$ cat src/rtl/video_pkg.sv
// Shared video definitions: TMDS symbol width, control tokens, channel indices
// and the small helpers used by the TMDS encoder.
package video_pkg;

  localparam int SYM_W = 10;

  localparam logic [SYM_W-1:0] TMDS_CTL_00 = 10'b1101010100;
  localparam logic [SYM_W-1:0] TMDS_CTL_01 = 10'b0010101011;
  localparam logic [SYM_W-1:0] TMDS_CTL_10 = 10'b0101010100;
  localparam logic [SYM_W-1:0] TMDS_CTL_11 = 10'b1010101011;

  localparam int CH_BLU = 0;
  localparam int CH_GRN = 1;
  localparam int CH_RED = 2;

  function automatic logic [3:0] popcount8(input logic [7:0] v);
    logic [3:0] n;
    n = '0;
    for (int i = 0; i < 8; i++) n = n + {3'b000, v[i]};
    return n;
  endfunction

  // Control bits are {C1, C0}.
  function automatic logic [SYM_W-1:0] tmds_ctl_token(input logic [1:0] c);
    logic [SYM_W-1:0] t;
    case (c)
      2'b00:   t = TMDS_CTL_00;
      2'b01:   t = TMDS_CTL_01;
      2'b10:   t = TMDS_CTL_10;
      default: t = TMDS_CTL_11;
    endcase
    return t;
  endfunction

endpackage

$ cat src/rtl/tmds_channel.sv
// One TMDS channel: q_m transition-minimising stage followed by the
// DC-balancing output stage with its running disparity counter.
module tmds_channel
  import video_pkg::*;
(
  input  logic             clk_pixel,
  input  logic             nreset,
  input  logic [7:0]       data,
  input  logic [1:0]       ctl,
  input  logic             de,
  output logic [SYM_W-1:0] symbol
);

  logic [3:0]        n1_data;
  logic              use_xnor;
  logic [8:0]        qm;
  logic [8:0]        qm_s1;
  logic [3:0]        n1_s1;
  logic              de_s1;
  logic [1:0]        ctl_s1;
  logic signed [4:0] cnt;
  logic signed [5:0] cnt_w;
  logic signed [5:0] diff;
  logic signed [5:0] cnt_next;
  logic [SYM_W-1:0]  sym_next;

  always_comb begin
    n1_data  = popcount8(data);
    use_xnor = (n1_data > 4'd4) || ((n1_data == 4'd4) && !data[0]);
    qm       = '0;
    qm[0]    = data[0];
    for (int i = 1; i < 8; i++)
      qm[i] = use_xnor ? ~(qm[i-1] ^ data[i]) : (qm[i-1] ^ data[i]);
    qm[8] = ~use_xnor;
  end

  always_ff @(posedge clk_pixel) begin
    if (!nreset) begin
      qm_s1  <= '0;
      n1_s1  <= '0;
      de_s1  <= 1'b0;
      ctl_s1 <= '0;
    end else begin
      qm_s1  <= qm;
      n1_s1  <= popcount8(qm[7:0]);
      de_s1  <= de;
      ctl_s1 <= ctl;
    end
  end

  // diff is N1-N0 of q_m[7:0]; 6-bit math keeps every intermediate in range.
  always_comb begin
    cnt_w    = {cnt[4], cnt};
    diff     = $signed({1'b0, n1_s1, 1'b0}) - 6'sd8;
    sym_next = tmds_ctl_token(ctl_s1);
    cnt_next = '0;
    if (de_s1) begin
      if ((cnt == 5'sd0) || (diff == 6'sd0)) begin
        sym_next = {~qm_s1[8], qm_s1[8], qm_s1[8] ? qm_s1[7:0] : ~qm_s1[7:0]};
        cnt_next = qm_s1[8] ? (cnt_w + diff) : (cnt_w - diff);
      end else if (((cnt > 5'sd0) && (diff > 6'sd0)) ||
                   ((cnt < 5'sd0) && (diff < 6'sd0))) begin
        sym_next = {1'b1, qm_s1[8], ~qm_s1[7:0]};
        cnt_next = cnt_w - diff + (qm_s1[8] ? 6'sd2 : 6'sd0);
      end else begin
        sym_next = {1'b0, qm_s1[8], qm_s1[7:0]};
        cnt_next = cnt_w + diff - (qm_s1[8] ? 6'sd0 : 6'sd2);
      end
    end
  end

  always_ff @(posedge clk_pixel) begin
    if (!nreset) begin
      symbol <= TMDS_CTL_00;
      cnt    <= '0;
    end else begin
      symbol <= sym_next;
      cnt    <= $signed(cnt_next[4:0]);
    end
  end

endmodule

$ cat src/rtl/tmds_encoder.sv
// DVI TMDS encoder: registers the pixel-stage outputs and feeds three
// independent channel encoders; only channel 0 carries the syncs.
module tmds_encoder
  import video_pkg::*;
#(
  parameter bit SYNC_INVERT = 1'b0
) (
  input  logic        clk_pixel,
  input  logic        nreset,
  input  logic [23:0] rgb,
  input  logic        hsync,
  input  logic        vsync,
  input  logic        blank,
  output logic [9:0]  tmds_red,
  output logic [9:0]  tmds_grn,
  output logic [9:0]  tmds_blu
);

  logic [23:0]            rgb_q;
  logic [1:0]             ctl_q;
  logic                   de_q;
  logic [2:0][SYM_W-1:0]  sym;

  // Inversion happens before the register so a cleared register means C=00.
  always_ff @(posedge clk_pixel) begin
    if (!nreset) begin
      rgb_q <= '0;
      ctl_q <= '0;
      de_q  <= 1'b0;
    end else begin
      rgb_q <= rgb;
      ctl_q <= {vsync, hsync} ^ {2{SYNC_INVERT}};
      de_q  <= ~blank;
    end
  end

  tmds_channel u_blu (
    .clk_pixel (clk_pixel),
    .nreset    (nreset),
    .data      (rgb_q[7:0]),
    .ctl       (ctl_q),
    .de        (de_q),
    .symbol    (sym[CH_BLU])
  );

  tmds_channel u_grn (
    .clk_pixel (clk_pixel),
    .nreset    (nreset),
    .data      (rgb_q[15:8]),
    .ctl       (2'b00),
    .de        (de_q),
    .symbol    (sym[CH_GRN])
  );

  tmds_channel u_red (
    .clk_pixel (clk_pixel),
    .nreset    (nreset),
    .data      (rgb_q[23:16]),
    .ctl       (2'b00),
    .de        (de_q),
    .symbol    (sym[CH_RED])
  );

  assign tmds_blu = sym[CH_BLU];
  assign tmds_grn = sym[CH_GRN];
  assign tmds_red = sym[CH_RED];

endmodule

$ cat config.mk
export PLATFORM = asap7
export DESIGN_NAME = tmds_encoder
export DESIGN_NICKNAME = d
export VERILOG_FILES = /design/src/rtl/video_pkg.sv /design/src/rtl/tmds_channel.sv /design/src/rtl/tmds_encoder.sv
export SDC_FILE = /design/constraint.sdc
export NUM_CORES = 1
export LEC_CHECK = 0
export BUFFER_PORTS_ARGS = -buffer_cell BUFx2_ASAP7_75t_R
export CORE_MARGIN = 0.5
export CORE_UTILIZATION = 60
export CORNER = BC
export DETAILED_ROUTE_END_ITERATION = 6
export PLACE_DENSITY = 0.82
export SKIP_LAST_GASP = 1
export SLEW_MARGIN = 0
export SYNTH_ARGS = -nofsm -noshare
export SYNTH_HDL_FRONTEND = slang
export SYNTH_HIERARCHICAL = 1
export SYNTH_MINIMUM_KEEP_SIZE = 0
export SYNTH_SLANG_ARGS = --single-unit
$ cat constraint.sdc
# times in ps, capacitances in fF
create_clock -name clk_pixel -period 720 [get_ports clk_pixel]
set_input_delay 108 -clock clk_pixel [delete_from_list [all_inputs] [get_ports clk_pixel]]
set_output_delay 108 -clock clk_pixel [all_outputs]
set_load 0.5 [all_outputs]
$ cat asap7_excerpts/config.mk
# Excerpt of asap7/config.mk
# A value set with ?= is a default, which the design's own settings replace.
export DONT_USE_CELLS          = *x1p*_ASAP7* *xp*_ASAP7*
export DONT_USE_CELLS          += SDF* ICG*
export PLACE_DENSITY ?= 0.60
export MIN_ROUTING_LAYER       ?= M2
export MIN_CLK_ROUTING_LAYER   ?= M4
export MAX_ROUTING_LAYER       ?= M7
$ cat asap7_excerpts/tech.lef
# Excerpt of asap7/lef/asap7_tech_1x_201209.lef
LAYER M2
  TYPE ROUTING ;
  DIRECTION HORIZONTAL ;
  WIDTH 0.018 ;
  PITCH 0.045 0.036 ;
END M2
LAYER M3
  TYPE ROUTING ;
  DIRECTION VERTICAL ;
  PITCH 0.036 ;
  WIDTH 0.018 ;
END M3
LAYER M4
  TYPE ROUTING ;
  DIRECTION HORIZONTAL ;
  PITCH 0.048 ;
  WIDTH 0.024 ;
END M4
LAYER M5
  TYPE ROUTING ;
  DIRECTION VERTICAL ;
  PITCH 0.048 ;
  WIDTH 0.024 ;
END M5
LAYER M6
  TYPE ROUTING ;
  DIRECTION HORIZONTAL ;
  PITCH 0.064 ;
  WIDTH 0.032 ;
END M6
LAYER M7
  TYPE ROUTING ;
  DIRECTION VERTICAL ;
  PITCH 0.064 ;
  WIDTH 0.032 ;
  TYPE ROUTING ;
  DIRECTION VERTICAL ;
END M7
# Excerpt of asap7/lef/asap7sc7p5t_28_R_1x_220121a.lef
SITE asap7sc7p5t
  CLASS CORE ;
  SIZE 0.054 BY 0.270 ;
END asap7sc7p5t
$ cat asap7_excerpts/setRC.tcl
# Excerpt of asap7/setRC.tcl
# Resistance in kohm and capacitance in fF, per um of wire. Final timing uses extracted values instead.
set_layer_rc -layer M2 -resistance 4.62311E-02 -capacitance 1.84542E-01
set_layer_rc -layer M3 -resistance 3.63251E-02 -capacitance 1.53955E-01
set_layer_rc -layer M4 -resistance 2.03083E-02 -capacitance 1.89434E-01
set_layer_rc -layer M5 -resistance 1.93005E-02 -capacitance 1.71593E-01
set_layer_rc -layer M6 -resistance 1.18619E-02 -capacitance 1.76146E-01
set_layer_rc -layer M7 -resistance 1.25311E-02 -capacitance 1.47030E-01
set_wire_rc -signal -resistance 3.23151E-02 -capacitance 1.73323E-01
set_wire_rc -clock -resistance 5.13971E-02 -capacitance 1.44549E-01
$ cat asap7_excerpts/cells.lib
/* An excerpt, not the whole library; the values are those that the flow read. Cells: for some kinds
   of gate, the type with the most instances after synthesis of run 1. Some cells of the worst setup
   path after synthesis of run 1 are included. Some of that path's arcs have their delay table, with
   only the index points near the path's slews and loads. Of an arc's conditions, only those that
   set its delay on the path are kept. The other tables are samples, cut to their first index
   points. Units and nominal conditions, the same in each file, are given once. Everything else is
   left out. */
/* asap7/lib/NLDM/asap7sc7p5t_AO_RVT_FF_nldm_211120.lib.gz */
library (asap7sc7p5t_AO_RVT_FF_nldm_211120) {
  delay_model : table_lookup;
  capacitive_load_unit (1,ff);
  leakage_power_unit : "1pW";
  time_unit : "1ps";
  voltage_unit : "1V";
  input_threshold_pct_fall : 50;
  input_threshold_pct_rise : 50;
  nom_temperature : 0;
  nom_voltage : 0.77;
  output_threshold_pct_fall : 50;
  output_threshold_pct_rise : 50;
  slew_lower_threshold_pct_fall : 10;
  slew_lower_threshold_pct_rise : 10;
  slew_upper_threshold_pct_fall : 90;
  slew_upper_threshold_pct_rise : 90;
  operating_conditions (PVT_0P77V_0C) {
    process : 1;
    temperature : 0;
    voltage : 0.77;
  }
  lu_table_template (delay_template_7x7_x1) {
    variable_1 : input_net_transition;
    variable_2 : total_output_net_capacitance;
  }
  cell (AO21x1_ASAP7_75t_R) {
    area : 0.08748;
    pin (Y) {
      direction : output;
      function : "(A1 * A2) + (B)";
      timing () {
        related_pin : "B";
        timing_sense : positive_unate;
        timing_type : combinational;
        when : "(!A1 * A2)";
        cell_fall (delay_template_7x7_x1) {
          index_1 ("10, 20");
          index_2 ("0.72, 1.44");
          values ( \
            "16.1007, 18.2854", \
            "18.1893, 20.3957" \
          );
        }
      }
    }
    pin (A1) {
      direction : input;
      capacitance : 0.620008;
    }
    pin (A2) {
      direction : input;
      capacitance : 0.634173;
    }
    pin (B) {
      direction : input;
      capacitance : 0.634463;
    }
  }
}
/* asap7/lib/NLDM/asap7sc7p5t_INVBUF_RVT_FF_nldm_220122.lib.gz */
library (asap7sc7p5t_INVBUF_RVT_FF_nldm_211120) {
  lu_table_template (delay_template_7x7_x1) {
    variable_1 : input_net_transition;
    variable_2 : total_output_net_capacitance;
  }
  cell (BUFx2_ASAP7_75t_R) {
    area : 0.0729;
    pin (Y) {
      direction : output;
      function : "A";
      timing () {
        related_pin : "A";
        timing_sense : positive_unate;
        timing_type : combinational;
        cell_fall (delay_template_7x7_x1) {
          index_1 ("5, 10, 20");
          index_2 ("1.44, 2.88, 5.76");
          values ( \
            "13.3951, 15.6055, 19.421", \
            "15.033, 17.2451, 21.0313", \
            "18.1586, 20.3794, 24.1683" \
          );
        }
      }
    }
    pin (A) {
      direction : input;
      capacitance : 0.577042;
    }
  }
  cell (INVx1_ASAP7_75t_R) {
    area : 0.04374;
    leakage_power () {
      value : 32.6162;
    }
    pin (Y) {
      direction : output;
      function : "!A";
      timing () {
        related_pin : "A";
        timing_sense : negative_unate;
        timing_type : combinational;
        cell_fall (delay_template_7x7_x1) {
          index_1 ("10, 20");
          index_2 ("0.72, 1.44, 2.88, 5.76");
          values ( \
            "5.91043, 7.93671, 11.3697, 17.9746", \
            "7.4414, 10.1602, 14.3589, 21.2492" \
          );
        }
      }
    }
    pin (A) {
      direction : input;
      capacitance : 0.683716;
    }
  }
}
/* asap7/lib/NLDM/asap7sc7p5t_SIMPLE_RVT_FF_nldm_211120.lib.gz */
library (asap7sc7p5t_SIMPLE_RVT_FF_nldm_250407) {
  lu_table_template (delay_template_7x7) {
    variable_1 : input_net_transition;
    variable_2 : total_output_net_capacitance;
  }
  cell (AND2x2_ASAP7_75t_R) {
    area : 0.08748;
    cell_leakage_power : 91.3895;
    leakage_power () {
      value : 91.3895;
    }
    pin (Y) {
      direction : output;
      function : "(A * B)";
    }
    pin (A) {
      direction : input;
      capacitance : 0.565527;
    }
    pin (B) {
      direction : input;
      capacitance : 0.577011;
    }
  }
  cell (FAx1_ASAP7_75t_R) {
    area : 0.20412;
    pin (CON) {
      direction : output;
      function : "(!A * !B) + (!A * !CI) + (!B * !CI)";
    }
    pin (SN) {
      direction : output;
      function : "(A * B * !CI) + (A * !B * CI) + (!A * B * CI) + (!A * !B * !CI)";
      timing () {
        related_pin : "CON";
        timing_sense : negative_unate;
        timing_type : combinational_fall;
        when : "(A * B * !CI)";
        cell_fall (delay_template_7x7) {
          index_1 ("40, 80");
          index_2 ("0.72, 1.44, 2.88");
          values ( \
            "13.8285, 17.8343, 24.2401", \
            "17.2182, 22.5335, 31.1232" \
          );
        }
      }
    }
    pin (A) {
      direction : input;
      capacitance : 2.04328;
    }
    pin (B) {
      direction : input;
      capacitance : 2.24198;
    }
    pin (CI) {
      direction : input;
      capacitance : 1.65129;
    }
  }
  cell (NOR2x1_ASAP7_75t_R) {
    area : 0.08748;
    pin (Y) {
      direction : output;
      function : "(!A * !B)";
      timing () {
        related_pin : "B";
        timing_sense : negative_unate;
        timing_type : combinational;
        cell_fall (delay_template_7x7) {
          index_1 ("10, 20");
          index_2 ("1.44, 2.88, 5.76");
          values ( \
            "9.07232, 12.5792, 19.3799", \
            "11.4265, 15.6103, 22.5113" \
          );
        }
      }
    }
    pin (A) {
      direction : input;
      capacitance : 1.08944;
    }
    pin (B) {
      direction : input;
      capacitance : 1.10419;
    }
  }
  cell (XNOR2x2_ASAP7_75t_R) {
    area : 0.16038;
    pin (Y) {
      direction : output;
      function : "(A * B) + (!A * !B)";
      timing () {
        related_pin : "B";
        timing_sense : negative_unate;
        timing_type : combinational;
        when : "!A";
        cell_fall (delay_template_7x7) {
          index_1 ("20, 40");
          index_2 ("2.88, 5.76");
          values ( \
            "30.2613, 34.5213", \
            "32.8804, 37.1038" \
          );
        }
      }
    }
    pin (A) {
      direction : input;
      capacitance : 1.08224;
    }
    pin (B) {
      direction : input;
      capacitance : 1.01434;
    }
  }
}
/* asap7/lib/NLDM/asap7sc7p5t_SEQ_RVT_FF_nldm_220123.lib */
library (asap7sc7p5t_SEQ_RVT_FF_nldm_220123) {
  lu_table_template (delay_template_7x7) {
    variable_1 : input_net_transition;
    variable_2 : total_output_net_capacitance;
  }
  power_lut_template (passive_power_template_7x1) {
    variable_1 : input_transition_time;
  }
  cell (DFFHQNx1_ASAP7_75t_R) {
    area : 0.2916;
    leakage_power () {
      value : 150.698;
    }
    pin (QN) {
      direction : output;
      function : "IQN";
      timing () {
        related_pin : "CLK";
        timing_sense : non_unate;
        timing_type : rising_edge;
        cell_fall (delay_template_7x7) {
          index_1 ("5, 10");
          index_2 ("0.72, 1.44");
          values ( \
            "32.221, 35.789", \
            "33.746, 37.3171" \
          );
        }
      }
    }
    pin (CLK) {
      direction : input;
      capacitance : 0.52201;
      internal_power () {
        when : "(!D * !QN)";
        fall_power (passive_power_template_7x1) {
          index_1 ("5, 10, 20");
          values ( \
            "0.729938, 0.724046, 0.718802" \
          );
        }
      }
    }
    pin (D) {
      direction : input;
      capacitance : 0.62135;
    }
    ff (IQN,IQNN) {
      clocked_on : "CLK";
      next_state : "!D";
    }
  }
}
* After elaboration in Yosys (flattened, before gate mapping)
Cells that the tools add are included.
** Operators by class
- $add $sub $neg :: 57
- Order comparisons :: 15
- Equal/unequal tests :: 5
- Muxes and demuxes :: 47
- Bitwise gates (word level) :: 52
- Reduce and logical (&&, ||, !) cells :: 29
** Operators by type and width (count)
- $add 4x1->4 :: 36
- $mux 10 :: 7
- $mux 5 :: 9
- $add 5x5->5 :: 6
- $pmux 10 s3 :: 1
- $sub 5x5->5 :: 6
- $not 1->1 :: 28
- $mux 8 :: 3
- $not 8->8 :: 3
- $mux 1 :: 21
- $xor 1x1->1 :: 21
- $gt 6x1->1 const B :: 3
- $logic_not 6->1 :: 3
- $lt 6x1->1 const B :: 3
- $sub 5x4->6 const B :: 3
- $gt 5x1->1 const B :: 3
- $logic_not 5->1 :: 3
- $lt 5x1->1 const B :: 3
- $add 1x1->2 :: 6
- $eq 4x3->1 const B :: 3
- $gt 4x3->1 const B :: 3
- $mux 2 :: 6
- $logic_and 1x1->1 :: 9
- $logic_or 1x1->1 :: 9
- 5 further kinds :: 7
** Word-level totals
- Register bits :: 114
- Output and inout port bits :: 30
- Word-level logic and storage cells :: 222

* Logic depth before layout (Yosys ltp)
Gate-level depths: netlist of run 1.
- Depth in word-level cells :: 30
- Mapped depth :: 18
- Gate-level depth less buffers :: 17

* Hierarchy
The synthesis of run 1 kept the hierarchy.
** By module, submodules not included
- tmds_channel at u_blu ... :: times used 2, cells an instance 202, area an instance 27.425 µm², sequential area each 8.748 µm²
- tmds_channel at u_red :: times used 1, cells an instance 202, area an instance 27.308 µm², sequential area each 8.748 µm²
- tmds_encoder :: times used 1, cells an instance 86, area an instance 13.341 µm², sequential area each 7.873 µm²

* Least setup slack after synthesis of run 1
Ideal clock, no wire load.
- Path type :: register to register
- Start point :: register rgb_q[3]
- End point :: register u_blu.n1_s1[2]
- Arrival :: 506.3 ps
- Data required time :: 712.2 ps
- Slack :: 205.9 ps
- Stages on the path, launching flop included :: 19
- Buffers on the path :: 1
- Clock period less this slack :: 514.1 ps
- Cells stage by stage :: DFFHQNx1 INVx1 INVx1 FAx1 INVx1 FAx1 FAx1 AND4x2 NOR2x1 NAND2x1 XNOR2x2 FAx1 FAx1 OR2x2 BUFx2 FAx1 OR2x2 AOI211x1 AO21x1
** Between the ends
- Word-level cells in the longest chain between the ends :: 28
- Elaborated cells between the ends (all ways) :: 35
- Classes of those cells :: 12 x add/sub; 1 x order compare; 1 x eq/ne; 7 x mux; 12 x bitwise; 2 x reduce/logical
** RTL lines
- start, declared :: RTL line tmds_encoder.sv:19 : logic [23:0] rgb_q;
- start signal, assigned :: RTL line tmds_encoder.sv:31 : rgb_q <= rgb;
- branches (longest 27 deep; another with $add 4x1->4)
- $add 4x1->4 (*) :: RTL line video_pkg.sv:19 : for (int i = 0; i < 8; i++) n = n + {3'b000, v[i]};
- end signal, assigned :: RTL line tmds_channel.sv:45 : n1_s1 <= popcount8(qm[7:0]);
- end, declared :: RTL line tmds_channel.sv:18 : logic [3:0] n1_s1;
Mark *: on every way between the ends.
A chain may end at the register's enable or synchronous reset.

* Worst setup path after layout of run 1
- Start point :: register rgb_q[11]
- End point :: register u_grn.n1_s1[2]
** Between the ends
- Word-level cells in the longest chain between the ends :: 28
- Elaborated cells between the ends (all ways) :: 35
- Classes of those cells :: 12 x add/sub; 1 x order compare; 1 x eq/ne; 7 x mux; 12 x bitwise; 2 x reduce/logical
** RTL lines (RTL line)
- branches (longest 27 deep; another with $add 4x1->4)
- $add 4x1->4 (*) :: video_pkg.sv:19
- end signal, assigned :: tmds_channel.sv:45
- end, declared :: tmds_channel.sv:18
Marked as above.

* Cells and area after synthesis of run 1, for the excerpt's cell types
** Instances and area
- INVx1 :: count 119, area 5.205 µm²
- DFFHQNx1 :: count 117, area 34.117 µm²
- AND2x2 :: count 76, area 6.648 µm²
- XNOR2x2 :: count 69, area 11.066 µm²
- FAx1 :: count 33, area 6.736 µm²
- AO21x1 :: count 24, area 2.100 µm²
- NOR2x1 :: count 21, area 1.837 µm²
- BUFx2 :: count 15, area 1.094 µm²
- types not in the excerpt (23) :: count 218, area 26.696 µm²
- all cells :: count 692, area 95.499 µm²

* Worst setup path after synthesis of run 1, arc by arc
Ideal clock, no wire load.
** Start of the path
- Path type :: register to register
- Clock arrival at the launching flip-flop :: 0.0 ps
** Arc by arc
- DFFHQNx1 :: pins CLK to QN, edge in and out rise to fall, slew at the input 0.0 ps, load capacitance 0.68 fF, cell delay 30.5 ps, arrival at the output 30.5 ps
- INVx1 :: pins A to Y, edge in and out fall to rise, slew at the input 12.7 ps, load capacitance 2.77 fF, cell delay 13.2 ps, arrival at the output 43.7 ps
- INVx1 :: pins A to Y, edge in and out rise to fall, slew at the input 19.2 ps, load capacitance 2.24 fF, cell delay 12.3 ps, arrival at the output 56.0 ps
- FAx1 :: pins B to CON, edge in and out fall to rise, slew at the input 15.3 ps, load capacitance 2.21 fF, cell delay 25.8 ps, arrival at the output 81.9 ps
- FAx1 :: pins CON to SN, edge in and out rise to fall, slew at the input 40.8 ps, load capacitance 0.68 fF, cell delay 13.7 ps, arrival at the output 95.6 ps
- INVx1 :: pins A to Y, edge in and out fall to rise, slew at the input 20.1 ps, load capacitance 1.65 fF, cell delay 12.2 ps, arrival at the output 107.8 ps
- FAx1 :: pins CI to CON, edge in and out rise to fall, slew at the input 15.0 ps, load capacitance 2.24 fF, cell delay 20.3 ps, arrival at the output 128.1 ps
- FAx1 :: pins CON to SN, edge in and out fall to rise, slew at the input 31.1 ps, load capacitance 1.65 fF, cell delay 19.8 ps, arrival at the output 148.0 ps
- FAx1 :: pins CI to SN, edge in and out rise to rise, slew at the input 40.8 ps, load capacitance 2.61 fF, cell delay 58.5 ps, arrival at the output 206.5 ps
- AND4x2 :: pins B to Y, edge in and out rise to rise, slew at the input 58.2 ps, load capacitance 1.10 fF, cell delay 33.6 ps, arrival at the output 240.1 ps
- NOR2x1 :: pins B to Y, edge in and out rise to fall, slew at the input 11.6 ps, load capacitance 3.00 fF, cell delay 13.4 ps, arrival at the output 253.4 ps
- NAND2x1 :: pins B to Y, edge in and out fall to rise, slew at the input 19.2 ps, load capacitance 4.77 fF, cell delay 22.1 ps, arrival at the output 275.5 ps
- XNOR2x2 :: pins B to Y, edge in and out rise to fall, slew at the input 35.1 ps, load capacitance 4.26 fF, cell delay 34.3 ps, arrival at the output 309.8 ps
- FAx1 :: pins A to SN, edge in and out fall to fall, slew at the input 15.8 ps, load capacitance 1.65 fF, cell delay 41.4 ps, arrival at the output 351.1 ps
- FAx1 :: pins CI to CON, edge in and out fall to rise, slew at the input 32.0 ps, load capacitance 2.89 fF, cell delay 33.4 ps, arrival at the output 384.5 ps
- FAx1 :: pins CON to SN, edge in and out rise to fall, slew at the input 50.8 ps, load capacitance 1.62 fF, cell delay 20.0 ps, arrival at the output 404.5 ps
- OR2x2 :: pins A to Y, edge in and out fall to fall, slew at the input 35.5 ps, load capacitance 0.58 fF, cell delay 21.2 ps, arrival at the output 425.7 ps
- BUFx2 :: pins A to Y, edge in and out fall to fall, slew at the input 6.5 ps, load capacitance 3.29 fF, cell delay 16.6 ps, arrival at the output 442.3 ps
- FAx1 :: pins A to CON, edge in and out fall to rise, slew at the input 11.4 ps, load capacitance 1.13 fF, cell delay 17.9 ps, arrival at the output 460.2 ps
- OR2x2 :: pins A to Y, edge in and out rise to rise, slew at the input 34.9 ps, load capacitance 0.96 fF, cell delay 21.2 ps, arrival at the output 481.4 ps
- AOI211x1 :: pins B to Y, edge in and out rise to fall, slew at the input 7.6 ps, load capacitance 0.63 fF, cell delay 7.1 ps, arrival at the output 488.5 ps
- AO21x1 :: pins B to Y, edge in and out fall to fall, slew at the input 19.6 ps, load capacitance 0.62 fF, cell delay 17.8 ps, arrival at the output 506.3 ps
** At the end point
- Arrival :: 506.3 ps
- Data required time :: 712.2 ps
- Slack :: 205.9 ps

==> results.sh, run 1 <==
export IMPL_outcome="finished clean"
export IMPL_end_kind="register"
export IMPL_crit_path_max_fanout=5
export IMPL_clk_pin_slew_worst_paths_ps=11
export IMPL_synth_ff_type="DFFHQNx1"
export IMPL_dr_pass1_iters=3
export IMPL_ir_drop_mv=2.77
export IMPL_grt_start_max_net_pins=71
export IMPL_wirelength_m2_um=462
export IMPL_ys_seq_elements=117
export IMPL_first_global_vias=5137
export IMPL_clkSinkCount=117
export IMPL_clock_path_buffers=2
export IMPL_initial_utilization_pct=61.4
export IMPL_cts_resized=0
export IMPL_tightest_slew_ps=147
export IMPL_relSlewSlack_pct=54.1
export IMPL_synth_cell_type_count=31
export IMPL_syn_area_um2=95.5
export IMPL_fp_coreArea_um2=156
export IMPL_cap_violations=0
export IMPL_grtUsageTotal_pct=9.25
export IMPL_fin_crit_sh_pct=75.3
export IMPL_drt_wl_total_um=1250
export IMPL_synth_area_per_cell_um2=0.138
export IMPL_synth_area_leaders="DFFHQNx1 36%, XNOR2x2 12%, FAx1 7.1%"
export IMPL_num_vias=5066
export IMPL_clk_latency_ps=61
export IMPL_syn_to_final_growth_pct=11.4
export IMPL_dp_hpwl_um=1020
export IMPL_holdBufCountCts=0
export IMPL_hold_path_class="register to register"
export IMPL_switchingPower_uw=378
export IMPL_via_per_inst=5.96
export IMPL_tns_ps=0
export IMPL_swShare_pct=32.2
export IMPL_synth_top_area_share_pct=35.7
export IMPL_cts_setup_buffers=0
export IMPL_root_buffer="BUFx4"
export IMPL_final_nets=808
export IMPL_cellLeakagePower_uw=0.0754
export IMPL_antenna_cells=0
export IMPL_dieArea_um2=185
export IMPL_yosysTopAreaCell="DFFHQNx1"
export IMPL_finalWeightedCongestion=0.542
export IMPL_drtIter0Drc=82
export IMPL_p_per_area_nw_per_um2=11000
export IMPL_fp_dieH_um=13.6
export IMPL_io_buffers=58
export IMPL_fin_skew_ps=4.04
export IMPL_cts_tree="built"
export IMPL_fp_dieW_um=13.6
export IMPL_syn_inst=692
export IMPL_drc_errors=0
export IMPL_postPlaceCellArea_um2=99.8
export IMPL_grt_setup_unrepaired="no"
export IMPL_fin_util_pct=68.4
export IMPL_fmax_mhz=1840
export IMPL_final_cell_mix="119 x INVx1, 117 x DFFHQNx1, 76 x AND2x2"
export IMPL_final_common_cell="INVx1"
export IMPL_ioPinCount=59
export IMPL_route_m4_wl_um=77
export IMPL_final_design_area_no_fill_um2=106
export IMPL_stdcell_count=850
export IMPL_p_clk_share_pct=28.6
export IMPL_finalHoldViolations=0
export IMPL_required_ps=779
export IMPL_crit_arrival_ps=601
export IMPL_setup_viol=0
export IMPL_numCtsBuffers=17
export IMPL_slew_violations=0
export IMPL_grt_overflow=0
export IMPL_wire_per_inst_um=1.47
export IMPL_drive_above_1_share_pct=44.6
export IMPL_crit_type="register to register"
export IMPL_cts_max_level=4
export IMPL_min_period_ps=542
export IMPL_yosysWarnings=35
export IMPL_worst_setup_path_start_kind="register"
export IMPL_grt_pass1_wl_um=2180
export IMPL_dp_cells=819
export IMPL_seqPwrFrac_pct=26.8
export IMPL_top_layer="M5"
export IMPL_synth_async_reset_ratio_pct=0
export IMPL_rows=46
export IMPL_pwr_share_comb_pct=44.5
export IMPL_postRouteAntennaNets=0
export IMPL_wl_m3_um=679
export IMPL_p_int_uw=796
export IMPL_fill_cells=719
export IMPL_ys_seq_area_share_pct=35.7
[metal layers]
| layer | up-vias | GRT usage (%) |
|---|---|---|
| M1 | 2105 | - |
| M2 | 2716 | 18.9 |
| M3 | 202 | 20.1 |
| M4 | 43 | 2.76 |
| M5 | 0 | 3.01 |
| M6 | 0 | 0 |
| M7 | - | 0 |
[final cells by class]
| class | instances | area [µm²] | area share (%) |
|---|---|---|---|
| Multi-Input combinational cell | 426 | 53.2 | 50.0 |
| Timing Repair Buffer | 59 | 4.32 | 4.06 |
| Inverter | 121 | 5.32 | 5.00 |
| Clock buffer | 23 | 5.35 | 5.03 |
| Sequential cell | 117 | 34.1 | 32.1 |
| Tap cell | 92 | 2.68 | 2.52 |
| Clock inverter | 8 | 1.24 | 1.17 |
| Tie cell | 4 | 0.175 | 0.164 |
[cells in the mapped netlist (15+ instances only)]
| cell type | number |
|---|---|
| XNOR2x1 | 15 |
| INVx1 | 119 |
| BUFx2 | 15 |
| OA21x2 | 30 |
| XOR2x2 | 21 |
| AND2x4 | 20 |
| NAND2x1 | 30 |
| AOI21x1 | 15 |
| XNOR2x2 | 69 |
| AO21x1 | 24 |
| DFFHQNx1 | 117 |
| NOR2x1 | 21 |
| FAx1 | 33 |
| AND2x2 | 76 |
[cell families (layout without fill, tap and decap cells)]
logic type | Yosys count | after routing | synth area share, %
DFF | 117 | 117 | 35.7
buffers and inverters | 148 | 211 | 8.55
xor gates and xnor gates | 108 | 108 | 18.4
and+or+nand+nor | 195 | 195 | 20.0
AOI/OAI and AO/OA | 90 | 90 | 10.2
other | 1 | 4 | 0.0458
adders and majority gates | 33 | 33 | 7.05
[power groups by stage]
stage	registers, µW	logic [µW]	clock network, µW
finish	315	523	336
global route	317	543	347
CTS	316	523	339
detailed placement	323	521	0
global placement	322	511	0
floorplan	317	501	0
[worst max-delay path, cell delays in order (launching register included)]
cell      delay, ps
DFFHQNx1         34
INVx1            14
INVx1            13
FAx1             44
INVx1            14
FAx1             43
FAx1             64
AND4x2           35
NOR2x1           14
NAND2x1          24
XNOR2x2          35
FAx1             45
FAx1             60
OR2x2            27
FAx1             20
OR2x2            22
AOI211x1          9
AO21x1           19
[sequential cells by signal (all words and copies together) (netlist names), 2 cells and up]
register,cells
rgb_q,24
u_blu/symbol,10
u_grn/symbol,10
u_red/symbol,10
u_blu/qm_s1,9
u_grn/qm_s1,9
u_red/qm_s1,9
u_blu/cnt,4
u_blu/n1_s1,4
u_grn/cnt,4
u_grn/n1_s1,4
u_red/cnt,4
u_red/n1_s1,4
ctl_q,2
u_blu/ctl_s1,2
u_grn/ctl_s1,2
u_red/ctl_s1,2
[path summary, 6_finish.rpt]
check,depth (start not counted),slack (ps),to,start
worst max register to register,17,178,u_grn/n1_s1[2],rgb_q[11]
worst max-delay path,17,178,u_grn/n1_s1[2],rgb_q[11]
worst min register to register,2,39,u_blu/ctl_s1[0],ctl_q[0]
worst min-delay path,2,39,u_blu/ctl_s1[0],ctl_q[0]
[metrics by stage]
| stage | hold slack, ps | total power (µW) | worst slack, ps |
|---|---|---|---|
| after detailed placement | 40.7 | 844 | 185 |
| after global routing | 40.3 | 1210 | 164 |
| after CTS | 39.5 | 1180 | 184 |
| after global placement | 40.4 | 833 | 206 |
| final | 39.0 | 1170 | 178 |
| after floorplan | 39.9 | 818 | 206 |
Note: power is estimated with default switching activity, not from simulation.
==> run 2: changes to the inputs <==
--- a/config.mk
+++ b/config.mk
@@ -5,12 +5,13 @@
 export SDC_FILE = /design/constraint.sdc
 export NUM_CORES = 1
 export LEC_CHECK = 0
+export ABC_AREA = 1
 export BUFFER_PORTS_ARGS = -buffer_cell BUFx2_ASAP7_75t_R
 export CORE_MARGIN = 0.5
 export CORE_UTILIZATION = 60
 export CORNER = BC
 export DETAILED_ROUTE_END_ITERATION = 6
-export PLACE_DENSITY = 0.82
+export PLACE_DENSITY = 0.81
 export SKIP_LAST_GASP = 1
 export SLEW_MARGIN = 0
 export SYNTH_ARGS = -nofsm -noshare
==> constraint.sdc (replaced) <==
# times in ps, capacitances in fF
create_clock -name clk_pixel -period 503 [get_ports clk_pixel]
set_input_delay 75.45 -clock clk_pixel [delete_from_list [all_inputs] [get_ports clk_pixel]]
set_output_delay 75.45 -clock clk_pixel [all_outputs]
set_load 0.5 [all_outputs]
==> run 2 against run 1 <==
Compared with the run above:
- first-iteration DRC count grew 54%
- fmax grew 9.5%
- largest cell class unchanged
- clock-buffer cell count grew 3
- power grew 49%
- synthesized cell count grew 13%
- critical path depth grew 1
- highest routed layer unchanged
- synthesized area grew 6.5%
- hold slack lost 18 ps
- combinational power grew 54%
- core utilization grew 0.92 points
- sequential cell count is the same
==> results.sh, run 2 <==
export IMPL_dieArea_um2=197
export IMPL_finalHoldViolations=0
export IMPL_crit_arrival_ps=546
export IMPL_postRouteAntennaNets=0
export IMPL_synth_most_common_cell="INVx1"
export IMPL_finalWeightedCongestion=0.559
export IMPL_grt_start_max_net_pins=50
export IMPL_root_buffer="BUFx4"
export IMPL_min_period_ps=495
export IMPL_rrSetupSlack_ps=8
export IMPL_final_cell_mix="153 x INVx1, 117 x DFFHQNx1, 62 x NOR2x1"
export IMPL_synth_common_cells="161 x INVx1, 117 x DFFHQNx1, 62 x NOR2x1"
export IMPL_relSlewSlack_pct=41.2
export IMPL_worst_setup_path_start_kind="register"
export IMPL_ys_seq_area_share_pct=33.5
export IMPL_fill_cells=765
export IMPL_final_common_cell="INVx1"
export IMPL_yosysTopAreaCell="DFFHQNx1"
export IMPL_io_buffers=58
export IMPL_stdcell_count=987
export IMPL_fin_skew_ps=3.41
export IMPL_initial_utilization_pct=60.6
export IMPL_grtUsageTotal_pct=9.62
export IMPL_dp_hpwl_um=1170
export IMPL_pwr_share_comb_pct=46.0
export IMPL_p_int_uw=1140
export IMPL_end_kind="register"
export IMPL_fmax_mhz=2020
export IMPL_switchingPower_uw=604
export IMPL_crit_type="register to register"
export IMPL_syn_area_um2=102
export IMPL_outcome="finished clean"
export IMPL_seqPwrFrac_pct=25.9
export IMPL_drc_errors=0
export IMPL_synth_top_area_share_pct=33.5
export IMPL_ir_drop_mv=4.40
export IMPL_syn_inst=780
export IMPL_fp_dieH_um=14.0
export IMPL_ioPinCount=59
export IMPL_clk_pin_slew_worst_paths_ps=11
export IMPL_syn_to_final_growth_pct=14.4
export IMPL_synth_area_leaders="DFFHQNx1 34%, XOR2x2 8.8%, INVx1 6.9%"
export IMPL_min_from="blank"
export IMPL_r2r_end="u_blu/n1_s1[2]"
export IMPL_tns_ps=0
export IMPL_p_clk_share_pct=28.1
export IMPL_slew_violations=0
export IMPL_ys_seq_elements=117
export IMPL_synth_cell_type_count=29
export IMPL_first_global_vias=5902
export IMPL_fin_crit_sh_pct=98.4
export IMPL_grt_overflow=0
export IMPL_synth_async_reset_ratio_pct=0
export IMPL_yosysWarnings=35
export IMPL_whs_ps=21.1
export IMPL_grt_setup_unrepaired="yes"
export IMPL_tightest_slew_ps=188
export IMPL_wire_per_inst_um=1.47
export IMPL_reg2reg_from="rgb_q[2]"
export IMPL_holdBufCountCts=0
export IMPL_num_vias=5964
export IMPL_clkSinkCount=117
export IMPL_required_ps=554
export IMPL_largest_reg_flops=24
export IMPL_fp_coreArea_um2=168
export IMPL_drtIter0Drc=126
export IMPL_via_per_inst=6.04
export IMPL_swShare_pct=34.6
export IMPL_fp_dieW_um=14.0
export IMPL_cellLeakagePower_uw=0.0773
export IMPL_crit_path_max_fanout=3
export IMPL_cts_tree="built"
export IMPL_dp_cells=934
export IMPL_synth_area_per_cell_um2=0.130
export IMPL_cts_max_level=4
export IMPL_top_register="rgb_q"
export IMPL_synth_ff_type="DFFHQNx1"
export IMPL_antenna_cells=0
export IMPL_rr_worst_depth=18
export IMPL_clk_latency_ps=61
export IMPL_numCtsBuffers=17
export IMPL_clock_path_buffers=2
export IMPL_grt_pass1_wl_um=2480
export IMPL_rows=48
export IMPL_final_nets=940
export IMPL_dr_pass1_iters=3
export IMPL_holdPathStages=2
export IMPL_drt_wl_total_um=1450
export IMPL_hold_path_class="input pin to register"
export IMPL_drive_above_1_share_pct=34.0
export IMPL_hold_end="de_q"
export IMPL_cap_violations=0
export IMPL_setup_viol=0
export IMPL_p_per_area_nw_per_um2=15000
run 2: changes by cell type in the layout (fill, tap and decap cells not counted), moves of 12 or more:
cell	delta
OA211x2	-12
OAI21x1	+45
INVx1	+34
OR3x1	-12
BUFx3	+35
XOR2x2	+35
AND2x2	-39
NOR2x1	+41
XNOR2x1	-15
NAND2x1	+25
OA21x2	-15
XNOR2x2	-59
AOI21x1	+36
run 2: critical path: stages, from the launching register on:
cell and delay (ps):
DFFHQNx1 37, INVx2 9, INVx2 9, FAx1 47, INVx1 14, FAx1 47
FAx1 43, BUFx3 21, NAND2x2 9, AOI21x1 9, AOI21x1 12, XOR2x2 32
FAx1 50, FAx1 60, OR2x2 28, FAx1 16, INVx1 13, AND2x2 18
NOR2x1 7
run 2: cell type report:
class                      count  area [µm²]  share of cell area (%)
tap                           96        2.80                    2.41
clock buffer                  26        5.85                    5.02
clock inverter                 6       0.496                   0.426
multi-input combinational    480        58.2                    50.0
tie                            4       0.175                   0.150
timing repair buffer          94        7.38                    6.34
inverter                     164        7.33                    6.30
sequential                   117        34.1                    29.3
run 2: metal layers:
layer / global-route usage [%] / wire length [µm] / up-vias
M3: 20.9 / 794 / 236
M1: - / - / 2495
M7: 0 / 0 / -
M2: 19.9 / 534 / 3187
M4: 2.89 / 84 / 46
M6: 0 / 0 / 0
M5: 2.95 / 36 / 0
run 2: how the worst max path moves through the flow:
stage                         start             end  slack, ps  cells after the start
after CTS                  rgb_q[2]  u_blu/n1_s1[2]        0.9                     17
final                      rgb_q[2]  u_blu/n1_s1[2]          8                     18
after global routing      rgb_q[18]  u_red/n1_s1[2]         -6                     18
after floorplan           rgb_q[18]  u_red/n1_s1[2]         -2                     19
after detailed placement   rgb_q[2]  u_blu/n1_s1[2]        0.4                     17
after global placement    rgb_q[18]  u_red/n1_s1[2]         18                     17
run 2: through the flow:
step / setup slack [ps] / total power, µW / utilization [%] / area [µm²]
after detailed placement: 0.378 / 1220 / 64.3 / 108
after global placement: 17.5 / 1200 / 64.3 / 108
after floorplan: -1.91 / 1150 / - / 102
after global routing: -6.04 / 1800 / 69.3 / 116
final: 7.92 / 1750 / 69.3 / 116
after CTS: 0.906 / 1710 / 68.1 / 114
run 2: logic make-up after synthesis:
logic type	count (synthesis)	share of synthesized area (%)
and+or+nand+nor	224	22.5
DFF	117	33.5
xor gates and xnor gates	72	11.4
AOI/OAI and AO/OA	151	16.6
buffers and inverters	182	9.26
adders and majority gates	33	6.62
other	1	0.0430
run 2: repair_timing:
| action | in CTS | in global routing |
|---|---|---|
| gates resized for setup | 0 | 9 |
| setup buffers | 0 | 21 |
| setup endpoints to repair | 0 | 6 |
run 2: power groups by stage:
stage                     logic [µW]  registers (µW)  clock network (µW)
after floorplan                  696             457                   0
after global placement           742             461                   0
after detailed placement         759             462                   0
after CTS                        760             452                 497
after global routing             839             454                 508
final                            804             452                 492
==> run 3: changes to the inputs <==
--- a/config.mk
+++ b/config.mk
@@ -6,12 +6,13 @@
 export NUM_CORES = 1
 export LEC_CHECK = 0
 export ABC_AREA = 1
+export ABC_CLOCK_PERIOD_IN_PS = 503
 export BUFFER_PORTS_ARGS = -buffer_cell BUFx2_ASAP7_75t_R
 export CORE_MARGIN = 0.5
-export CORE_UTILIZATION = 60
+export CORE_UTILIZATION = 61
 export CORNER = BC
 export DETAILED_ROUTE_END_ITERATION = 6
-export PLACE_DENSITY = 0.81
+export PLACE_DENSITY = 0.82
 export SKIP_LAST_GASP = 1
 export SLEW_MARGIN = 0
 export SYNTH_ARGS = -nofsm -noshare
==> run 3 against run 2 <==
Compared with the run above:
- die area fell by 1.5%
- clock skew up 4.1 ps
- via count is 1.5% higher
- power down 4.6%
- critical path depth did not move
- hold slack got worse by 3.4 ps
- cell count rose by 0.30%
- non-clock buffer count increased by 5
- sequential power is essentially flat
- largest cell class unchanged
==> results.sh, run 3 (same netlist as run 2, synthesis figures left out) <==
export IMPL_slew_violations=0
export IMPL_crit_path_max_fanout=3
export IMPL_fp_coreArea_um2=163
export IMPL_fin_crit_sh_pct=98.1
export IMPL_drive_above_1_share_pct=34.7
export IMPL_cpMostUsedCell="FAx1"
export IMPL_clkSinkCount=117
export IMPL_final_design_area_no_fill_um2=116
export IMPL_stdcell_count=990
export IMPL_relSlewSlack_pct=45.3
export IMPL_top_register="rgb_q"
export IMPL_cap_violations=0
export IMPL_clk_latency_ps=64
export IMPL_path_cells="INVx1 -> INVx1 -> FAx1 -> INVx1 -> FAx1 -> FAx1 -> BUFx3 -> NAND2x1 -> AOI21x1 -> AOI21x1 -> XOR2x2 -> FAx1 -> FAx1 -> OR2x2 -> FAx1 -> INVx1 -> AND2x2 -> NOR2x1"
export IMPL_drc_errors=0
export IMPL_dp_cells=933
export IMPL_crit_type="register to register"
export IMPL_clk_pin_slew_worst_paths_ps=11
export IMPL_initial_utilization_pct=62.4
export IMPL_cts_max_level=4
export IMPL_grt_setup_unrepaired="yes"
export IMPL_largest_reg_flops=24
export IMPL_fin_skew_ps=7.48
export IMPL_path_delay_family="adder cells"
export IMPL_fp_dieH_um=13.9
export IMPL_antenna_cells=0
export IMPL_io_buffers=58
export IMPL_fill_cells=756
export IMPL_ir_drop_mv=4.15
export IMPL_crit_arrival_ps=542
export IMPL_min_period_ps=494
export IMPL_num_vias=6053
export IMPL_finalHoldViolations=0
export IMPL_fp_dieW_um=13.9
export IMPL_slowest_delay_ps=55
export IMPL_drtIter0Drc=108
export IMPL_path_buf_inv=5
export IMPL_fmax_mhz=2030
export IMPL_numCtsBuffers=17
export IMPL_cellLeakagePower_uw=0.0766
export IMPL_cp_slowest_cell="FAx1"
export IMPL_grtUsageTotal_pct=9.85
export IMPL_cts_tree="built"
export IMPL_dieArea_um2=194
export IMPL_grt_start_max_net_pins=46
export IMPL_grt_overflow=0
export IMPL_drt_wl_total_um=1480
export IMPL_postRouteAntennaNets=0
export IMPL_worst_setup_path_start_kind="register"
export IMPL_rows=47
export IMPL_end_kind="register"
export IMPL_holdBufCountCts=0
export IMPL_final_nets=945
export IMPL_clock_path_buffers=2
export IMPL_root_buffer="BUFx4"
export IMPL_final_common_cell="INVx1"
export IMPL_dr_pass1_iters=3
export IMPL_final_cell_mix="150 x INVx1, 117 x DFFHQNx1, 62 x NOR2x1"
export IMPL_via_per_inst=6.11
export IMPL_p_per_area_nw_per_um2=14400
export IMPL_postPlaceCellArea_um2=108
export IMPL_hold_path_class="input pin to register"
export IMPL_wire_per_inst_um=1.50
export IMPL_required_ps=552
export IMPL_syn_to_final_growth_pct=13.8
export IMPL_outcome="finished clean"
export IMPL_dp_hpwl_um=1190
export IMPL_finalWeightedCongestion=0.578
export IMPL_first_global_vias=5919
export IMPL_grt_pass1_wl_um=2500
export IMPL_ioPinCount=59
export IMPL_setup_viol=0
export IMPL_tightest_slew_ps=175
==> run 3: where the power goes <==
| group | internal (µW) | switching [µW] | total (µW) |
|---|---|---|---|
| logic | 388 | 414 | 802 |
| registers | 416 | 36.4 | 453 |
| clock network | 266 | 146 | 411 |
==> run 3: final cells by class <==
type	instances	area [µm²]	share of cell area [%]
Timing Repair Buffer	99	7.87	6.80
Inverter	164	7.38	6.37
Sequential cell	117	34.1	29.5
Multi-Input combinational cell	480	58.2	50.3
Tap cell	94	2.74	2.37
Clock inverter	5	0.365	0.315
Tie cell	4	0.175	0.151
Clock buffer	27	4.88	4.22
==> run 3: path summary, 6_finish.rpt <==
check / startpoint / endpoint / slack [ps] / cells after the start
max: rgb_q[11] / u_grn/n1_s1[2] / 9 / 18
min: blank / de_q / 18 / 2
max reg2reg: rgb_q[11] / u_grn/n1_s1[2] / 9 / 18
min reg2reg: ctl_q[0] / u_blu/ctl_s1[0] / 38 / 2
==> run 3: stage by stage <==
stage | hold slack (ps) | TNS, ps | setup WS [ps] | total power, µW | utilization [%]
global route | 13.6 | -21.4 | -9.03 | 1720 | 71.0
global placement | 40.4 | 0 | 16.5 | 1200 | 66.3
finish | 17.7 | 0 | 9.42 | 1670 | 71.0
CTS | 18.2 | -1.56 | -1.56 | 1640 | 69.7
detailed placement | 40.8 | -11.8 | -6.11 | 1220 | 66.3
floorplan | 39.9 | -1.91 | -1.91 | 1150 | -
==> run 3: what timing repair did <==
action,in CTS,in global routing
setup buffers,3,22
endpoints found under the setup margin,2,6
resized for setup,0,12
pin swaps,2,32
==> run 3: per-layer routing <==
metal	wire (µm)	global-route usage, %	up-vias	part of all wire, %
M1	-	-	2503	-
M2	555	20.2	3275	37
M3	808	21.2	232	55
M7	0	0	-	0
M6	0	0	0	0
M5	31	2.95	0	2.1
M4	85	3.33	43	5.7
